$ cat src/rtl/dmem_defs_pkg.sv
// dmem_defs_pkg: shared encodings for the data memory controller
//   SIZE_BYTE/SIZE_HALF/SIZE_WORD : access size codes (2'b11 is reserved)
//   state_t                       : controller FSM states IDLE/WAIT/RESP
package dmem_defs_pkg;
  localparam logic [1:0] SIZE_BYTE = 2'b00;
  localparam logic [1:0] SIZE_HALF = 2'b01;
  localparam logic [1:0] SIZE_WORD = 2'b10;
  typedef enum logic [1:0] {ST_IDLE, ST_WAIT, ST_RESP} state_t;
endpackage

$ cat src/rtl/dmem_load_align.sv
// dmem_load_align: selects the addressed byte/half lane of a 32-bit word and extends it
//   i_word   : aligned word containing the access
//   i_a      : low two address bits (lane select)
//   i_size   : access size; word and reserved codes pass the word through
//   i_signed : 1 sign-extends, 0 zero-extends
//   o_data   : extended load result
module dmem_load_align
  import dmem_defs_pkg::*;
(
  input  logic [31:0] i_word,
  input  logic [1:0]  i_a,
  input  logic [1:0]  i_size,
  input  logic        i_signed,
  output logic [31:0] o_data
);
  logic [31:0] w_shift;
  logic [7:0]  w_b;
  logic [15:0] w_h;
  assign w_shift = i_word >> {i_a, 3'b000};
  assign w_b     = w_shift[7:0];
  assign w_h     = i_a[1] ? i_word[31:16] : i_word[15:0];
  assign o_data  = i_size == SIZE_BYTE ? {{24{i_signed & w_b[7]}}, w_b} :
                   i_size == SIZE_HALF ? {{16{i_signed & w_h[15]}}, w_h} : i_word;
endmodule

$ cat src/rtl/data_mem_ctrl.sv
// data_mem_ctrl: little-endian byte-array data memory with req/ready handshake and wait states
//   i_clk, i_rst_n   : clock, async active-low reset
//   i_req / o_ready  : request handshake, accept = i_req && o_ready
//   i_rw, i_size, i_signed, i_addr, i_wdata : access fields, captured on accept
//   o_valid          : one-cycle response pulse, WAIT_CYCLES+1 cycles after accept
//   o_rdata, o_err   : load result and rejection flag, held until the next o_valid
//   Define DMEM_ERR_EN to reject misaligned, reserved-size and out-of-range accesses;
//   otherwise addresses wrap, are forced aligned, and size 2'b11 acts as a word.
module data_mem_ctrl
  import dmem_defs_pkg::*;
#(
  parameter int ADDR_W      = 32,
  parameter int DEPTH_BYTES = 256,
  parameter int WAIT_CYCLES = 1
) (
  input  logic              i_clk,
  input  logic              i_rst_n,
  input  logic              i_req,
  output logic              o_ready,
  input  logic              i_rw,
  input  logic [1:0]        i_size,
  input  logic              i_signed,
  input  logic [ADDR_W-1:0] i_addr,
  input  logic [31:0]       i_wdata,
  output logic [31:0]       o_rdata,
  output logic              o_valid,
  output logic              o_err
);
  localparam int AW = $clog2(DEPTH_BYTES);
  localparam logic [3:0] LAST = 4'(WAIT_CYCLES == 0 ? 0 : WAIT_CYCLES - 1);
  state_t            r_state;
  logic [3:0]        r_cnt;
  logic              r_ready, r_valid, r_err;
  logic [31:0]       r_rdata;
  logic              r_rw, r_signed;
  logic [1:0]        r_size;
  logic [ADDR_W-1:0] r_addr;
  logic [31:0]       r_wdata;
  logic [7:0]        r_mem [DEPTH_BYTES];
  logic              w_idle, w_accept, w_go_resp, w_we, w_err;
  logic              w_rw, w_signed;
  logic [1:0]        w_size;
  logic [ADDR_W-1:0] w_addr;
  logic [31:0]       w_wdata, w_word, w_load;
  logic [AW-1:0]     w_idx, w_a, w_base;
  assign w_idle    = r_state == ST_IDLE;
  assign w_accept  = i_req && r_ready;
  assign w_go_resp = (r_state == ST_WAIT && r_cnt == LAST) || (WAIT_CYCLES == 0 && w_accept);
  // With no wait states the access happens on the accept edge, so use the live inputs
  assign w_rw     = w_idle ? i_rw     : r_rw;
  assign w_size   = w_idle ? i_size   : r_size;
  assign w_signed = w_idle ? i_signed : r_signed;
  assign w_addr   = w_idle ? i_addr   : r_addr;
  assign w_wdata  = w_idle ? i_wdata  : r_wdata;
  assign w_idx    = w_addr[AW-1:0];
`ifdef DMEM_ERR_EN
  assign w_a   = w_idx;
  assign w_err = w_size == 2'b11 || (w_size == SIZE_HALF && w_idx[0]) ||
                 (w_size == SIZE_WORD && w_idx[1:0] != 2'b00) || (w_addr >> AW) != '0;
`else
  assign w_a   = w_size == SIZE_BYTE ? w_idx :
                 w_size == SIZE_HALF ? {w_idx[AW-1:1], 1'b0} : {w_idx[AW-1:2], 2'b00};
  assign w_err = 1'b0;
`endif
  assign w_we   = w_go_resp && w_rw && !w_err;
  assign w_base = {w_a[AW-1:2], 2'b00};
  assign w_word = {r_mem[w_base + AW'(3)], r_mem[w_base + AW'(2)],
                   r_mem[w_base + AW'(1)], r_mem[w_base]};
  dmem_load_align u_align (
    .i_word   (w_word),
    .i_a      (w_a[1:0]),
    .i_size   (w_size),
    .i_signed (w_signed),
    .o_data   (w_load)
  );
  always_ff @(posedge i_clk or negedge i_rst_n)
    if (!i_rst_n) begin
      r_state  <= ST_IDLE;
      r_cnt    <= '0;
      r_ready  <= 1'b0;
      r_valid  <= 1'b0;
      r_err    <= 1'b0;
      r_rdata  <= '0;
      r_rw     <= 1'b0;
      r_size   <= '0;
      r_signed <= 1'b0;
      r_addr   <= '0;
      r_wdata  <= '0;
    end else begin
      r_state <= w_go_resp ? ST_RESP : w_accept ? ST_WAIT : r_state == ST_RESP ? ST_IDLE : r_state;
      r_cnt   <= (r_state == ST_WAIT && !w_go_resp) ? r_cnt + 4'd1 : 4'd0;
      r_ready <= r_state == ST_RESP || (w_idle && !w_accept);
      r_valid <= w_go_resp;
      if (w_accept) begin
        r_rw     <= i_rw;
        r_size   <= i_size;
        r_signed <= i_signed;
        r_addr   <= i_addr;
        r_wdata  <= i_wdata;
      end
      if (w_go_resp) begin
        r_err   <= w_err;
        r_rdata <= (w_rw || w_err) ? 32'd0 : w_load;
      end
    end
  // Array is not reset; writes land on the edge that enters RESP
  always_ff @(posedge i_clk)
    if (w_we) begin
      r_mem[w_a] <= w_wdata[7:0];
      if (w_size != SIZE_BYTE) r_mem[w_a + AW'(1)] <= w_wdata[15:8];
      if (w_size[1]) begin
        r_mem[w_a + AW'(2)] <= w_wdata[23:16];
        r_mem[w_a + AW'(3)] <= w_wdata[31:24];
      end
    end
  assign o_ready = r_ready;
  assign o_valid = r_valid;
  assign o_err   = r_err;
  assign o_rdata = r_rdata;
endmodule

$ cat config.mk
export PLATFORM = asap7
export DESIGN_NAME = data_mem_ctrl
export DESIGN_NICKNAME = d
export VERILOG_FILES = /design/src/rtl/dmem_defs_pkg.sv /design/src/rtl/dmem_load_align.sv /design/src/rtl/data_mem_ctrl.sv
export SDC_FILE = /design/constraint.sdc
export NUM_CORES = 2
export LEC_CHECK = 0
export ABC_AREA = 1
export BUFFER_PORTS_ARGS = -buffer_cell BUFx2_ASAP7_75t_R
export CORE_UTILIZATION = 40
export CORNER = BC
export CTS_CLUSTER_DIAMETER = 20
export CTS_CLUSTER_SIZE = 28
export DETAILED_ROUTE_END_ITERATION = 10
export GPL_TIMING_DRIVEN = 0
export PLACE_DENSITY = 0.53
export SETUP_SLACK_MARGIN = 30.0
export SYNTH_ARGS = -nofsm -noshare
export SYNTH_HDL_FRONTEND = slang
export SYNTH_SLANG_ARGS = --single-unit
$ cat constraint.sdc
# times in ps, capacitances in fF
create_clock -name i_clk -period 505 [get_ports i_clk]
set_clock_uncertainty 20 [all_clocks]
set_input_delay 25.25 -clock i_clk [delete_from_list [all_inputs] [get_ports i_clk]]
set_output_delay 25.25 -clock i_clk [all_outputs]
set_load 3 [all_outputs]
### Yosys cells after proc, flatten, opt, wreduce, memory -nomap -nowiden

Memory sizes are Yosys's and may differ from the RTL's.
Cells that the tools add are included.

| word-level totals | value |
|---|---|
| bits in registers | 84 |
| bits in latches | 0 |
| memory bits (writable) | 2,048 |
| memory bits (read-only) | 0 |
| bits of input ports | 71 |
| memories | 1 |

Memory list:

| name | depth | width | read ports | clocked after Yosys merged registers in | wr ports | RTL line | source |
|---|---|---|---|---|---|---|---|
| r_mem | 256 | 8 | 4 | 0 | 4 | data_mem_ctrl.sv:39 | `logic [7:0] r_mem [DEPTH_BYTES];` |

| operators by class | value |
|---|---|
| $add $sub $neg | 7 |
| $mul | 0 |
| div/mod/pow operators | 0 |
| order comparisons | 0 |
| eq/ne operators | 3 |
| shift operators | 1 |
| mux-type cells | 23 |
| bitwise logic cells | 2 |
| reduce and logical (&&, ||, !) cells | 13 |

Operator list:

| kind | count |
|---|---|
| two-way mux 32 bit | 4 |
| adder 8 x 2 -> 8 bit (second input constant) | 4 |
| right shift 32 x 5 -> 8 bit | 1 |
| adder 8 x 1 -> 8 bit (second input constant) | 2 |
| two-way mux 16 bit | 1 |
| two-way mux 2 bit | 6 |
| two-way mux 1 bit | 10 |
| two-way mux 8 bit | 1 |
| logical AND 1 bit | 5 |
| adder 4 x 1 -> 4 bit (second input constant) | 1 |
| equality test 2 x 1 -> 1 bit (second input constant) | 2 |
| logical NOT 2 bit | 2 |
| logical NOT 4 bit | 1 |
| two-way mux 4 bit | 1 |
| nonzero test 3 bit | 1 |
| bitwise AND 1 bit | 2 |
| equality test 2 bit (second input constant) | 1 |
| logical NOT 1 bit | 2 |
| nonzero test 2 bit | 1 |
| logical OR 1 bit | 1 |

### Longest topological paths before layout

| depth | value |
|---|---|
| word-level depth | 10 |
| gate-level depth with buffers | 20 |
| depth with buffers taken out | 17 |

### Modules after synthesis

Synthesis repeated with hierarchy kept, for this count alone.

| second synthesis, totals | value |
|---|---|
| cells, all modules | 15,746 |
| area total of the unflattened synthesis | 1,989.631 um^2 |

By module, submodules not included:

| module | instances | cells an instance | area each (um^2) |
|---|---|---|---|
| data_mem_ctrl | 1 | 15,532 | 1,968.490 |
| dmem_load_align | 1 | 214 | 21.141 |

### Worst setup path after synthesis

No wires, ideal clock.

| timing path | value |
|---|---|
| path type | register to register |
| start point | register r_state[1] |
| end point | memory r_mem[135][0] |
| arrival time | 395.8 ps |
| setup slack | 74.7 ps |
| cell stages (with the launch flop) | 18 |
| buffers on the path | 5 |
| period minus slack after synthesis | 430.3 ps |
| path through | DFFASRHQNx1 > BUFx6f > AND2x2 > BUFx6f > AOI21x1 > NOR2x2 > NAND2x2 > INVx2 > NAND2x2 > NOR2x2 > XOR2x2 > OAI21x1 > BUFx3 > NOR3x1 > BUFx2 > BUFx2 > NOR3x1 > AOI21x1 |

RTL lines:

| element | RTL line | source |
|---|---|---|
| from (decl) | data_mem_ctrl.sv:31 | `state_t r_state;` |
| from (signal assigned) | data_mem_ctrl.sv:90 | `r_state <= w_go_resp ? ST_RESP : w_accept ? ST_WAIT : r_state == ST_RESP ? ST_IDLE : r_state;` |
| to (decl) | data_mem_ctrl.sv:39 |  |

### Worst setup path in the final report

| timing path | value |
|---|---|
| start point | register r_state[0] |
| end point | register r_rdata[0] (netlist: o_rdata[0]) |

| between the ends | value |
|---|---|
| cells in the longest elaborated chain, start to end | 9 |

Ends and longest elaborated chain:

| element | RTL line | source |
|---|---|---|
| branches (longest 9 deep; another with adder 8 x 1 -> 8 bit) | -- |  |
| to (signal assigned) | data_mem_ctrl.sv:103 | `r_rdata <= (w_rw \|\| w_err) ? 32'd0 : w_load;` |
| to (decl) | data_mem_ctrl.sv:34 | `logic [31:0] r_rdata;` |

Parallel ways; which one is timed is not known.
A chain may end at the register's enable or synchronous reset.

==> metrics <==
status finished, violations left; violated checks negative setup slack; dpl cells 16820; final setup TNS -9.940 ps; routability congestion estimate 0.7573; largest net degree at the start of global routing 34; final wirelength 111.3 mm; CP Class reg -> reg; Initial Utilization 40.17%; Post-Synthesis Cells 15870; CTS Buffer Depth 4; FF-to-FF path depth 15; top post-synthesis cells by area DFFHQNx1 30%, OAI21x1 12%, AOI21x1 8.7%; Critical Path End Type flip-flop; DIE AREA 0.005250 mm2; M3 wire len 47.47 mm; via count 182700; detail-routed via count per cell 10.37; flops & latches, synth 2132; xor and xnor area share after synthesis 0.06462%; reg-to-reg startpoint r_state[0]; CTS tree done; Hold Crit Start r_mem[154][5]; crit path from r_state[0]; # diodes 0; clock latency on the worst-skew pair 111 ps; share of post-route cells with drive strength above 1 22.57%; DRT Pass-1 Iters 6; post-synth design cell area 0.001986 mm2; NumNets Final 16890; critical path required time 575 ps; IO Pins 106; Finished Core Util 43.32%; global route overflow 0; Critical Path Fanout Max 10; HP Class reg -> reg; non-filler instance count after layout 17620; Arrival @ worst endpoint 579 ps; Post-route DRC 0; post-synthesis compound-gate area fraction 39.22%; DP HPWL 80.93 mm; CTS Sinks 2132; wire length on M4 21.40 mm; Root Driver BUFx16f; first-pass GRT wire length 135.5 mm; area leader, netlist DFFHQNx1; Cell Rows 260; unrepaired setup endpoints after global routing yes; area growth from synthesis to layout 7.835%; relative slew slack 33.00%; Syn Area/Cell 0.1251 um2; fin crit period 508.7 ps; Startpoint Class flip-flop; Pins Over Slew Limit 0; port bufs 80; largest family of logic cells by synthesized area compound AO/OA/AOI/OAI gates; DRT M2 WL 33.76 mm; maxcap violations 0; total core area 0.004943 mm2; die height 72.46 um; Final Hold Vio Count 0; Worst-Margin Slew 214.4 ps; maximum clock frequency 1966 MHz; synthesis warning total 1; Post-synth ARST share 3.940%; simple logic cell fraction of the synthesized area 20.89%; Cell Pwr Density 23340 mW/mm2; post-synthesis adder-cell area fraction 0%; worst vdd ir 11180 uV; P_leak 1453 nW; WHS Path Cells 1; GRT Total Usage 24.05%; TritonCTS Buffers 90; Clock transition at path regs 18 ps; # setup viols final 3; Die W 72.46 um; First DRT Iteration DRCs 3993; ANT nets after route 0; synth unique cells 36; H-tree Lvls 3; Max Used Layer M7; hold_ws 14.90 ps; ys flop type DFFHQNx1; fin crit share 100.7%; WL/cell 6.316 um; number of global-route vias before repair 134400; setup slack after layout -3.712 ps; sequential area share after synthesis 31.68%; share of the synthesized area in the top cell type 30.08%
==> repair_timing <==
action	in CTS	in global routing
pin swaps	68	79
setup buffers	113	113
resized for setup	529	278
hold buffers	467	0
hold endpoints to repair	762	0
endpoints found under the setup margin	2023	1314
cloned	1	0
==> final timing paths <==
kind	to	slack (ps)
hold / removal	r_mem[154][5]	15
min in group asynchronous	o_rdata[1]	30
hold reg to reg	r_mem[154][5]	15
max in group asynchronous	r_wdata[18]	320
setup / recovery	o_rdata[0]	-4
setup reg to reg	o_rdata[0]	-4
==> sequential cells by signal, indices dropped and copies added (netlist names), 2 cells and up <==
name	flops
r_wdata	32
r_mem	2048
r_addr	8
r_size	2
r_state	2
o_rdata	32
r_cnt	4
==> final cells by class <==
| cell class | count | area (um2) |
|---|---|---|
| clock buffers | 107 | 40.65 |
| multi-input cells | 11170 | 1206 |
| well taps | 782 | 22.80 |
| tie cells | 85 | 3.718 |
| plain buffers | 1606 | 132.1 |
| inverters | 963 | 43.07 |
| repair inverters | 1 | 0.05832 |
| clock inverters | 3 | 0.8748 |
| repair buffers | 775 | 62.72 |
| fillers | 25800 | 2802 |
| flip-flops and latches | 2132 | 629.0 |
==> cell families after synthesis <==
family / Yosys count
xor gates and xnor gates: 8
AOI/OAI and AO/OA: 6658
DFF: 2132
other: 2
and+or+nand+nor: 4502
buffers and inverters: 2569
==> Yosys cell counts, types with 15 or more instances <==
master and number:
AND2x2 596, AND3x1 254, AO21x1 1278, AO22x1 16, AOI21x1 1486, AOI22x1 1090, BUFx2 1513, BUFx3 70
DFFASRHQNx1 84, DFFHQNx1 2048, INVx1 947, INVx2 15, NAND2x1 1589, NAND2x2 25, NAND3x1 143, NOR2x1 1706
NOR2x2 24, NOR3x1 92, OA21x2 312, OA22x2 87, OAI21x1 2057, OAI22x1 327, OR2x2 40, OR4x1 28
==> layer usage <==
metal | up-vias | global-route usage (%)
M1 | 55590 | -
M2 | 102900 | 47.34
M3 | 20160 | 43.66
M4 | 3709 | 17.92
M5 | 350 | 10.55
M6 | 24 | 0.08351
M7 | - | 0
==> power by group <==
part	internal (mW)	leakage, nW	switching, mW
sequential	9.98	290	1.64
clock	2.44	42.3	2.39
combinational	9.50	1120	24.0
total	21.9	1450	28.1
==> critical path: stages (launching register included) <==
cell and delay (ps):
DFFASRHQNx1 46, BUFx6f 22, BUFx6f 20, NAND3x1 12
NAND2x2 25, NAND2x2 27, BUFx6f 31, BUFx3 29
BUFx4f 35, AOI21x1 38, OAI21x1 15, NAND2x1 16
NOR2x1 10, AOI21x1 24, NOR3x1 31, OAI21x1 14
==> layout by cell type, fill, tap and decap left out, drive strengths merged, types with 597 or more instances in the layout <==
master / instances
AND2: 597
AO21: 1278
AOI21: 1486
AOI22: 1090
BUF: 2488
DFFHQN: 2048
INV: 965
NAND2: 1614
NOR2: 1730
OAI21: 2057
==> per-stage QoR <==
step	area, um2	worst slack, ps	total power, mW
after floorplan	1989	74.73	32.18
after global placement	2018	-160.1	42.31
after detailed placement	2019	-156.9	42.34
after CTS	2122	21.05	47.85
after global routing	2141	12.91	49.45
final	2141	-3.712	49.97
Note: power is estimated with default switching activity, not from simulation.
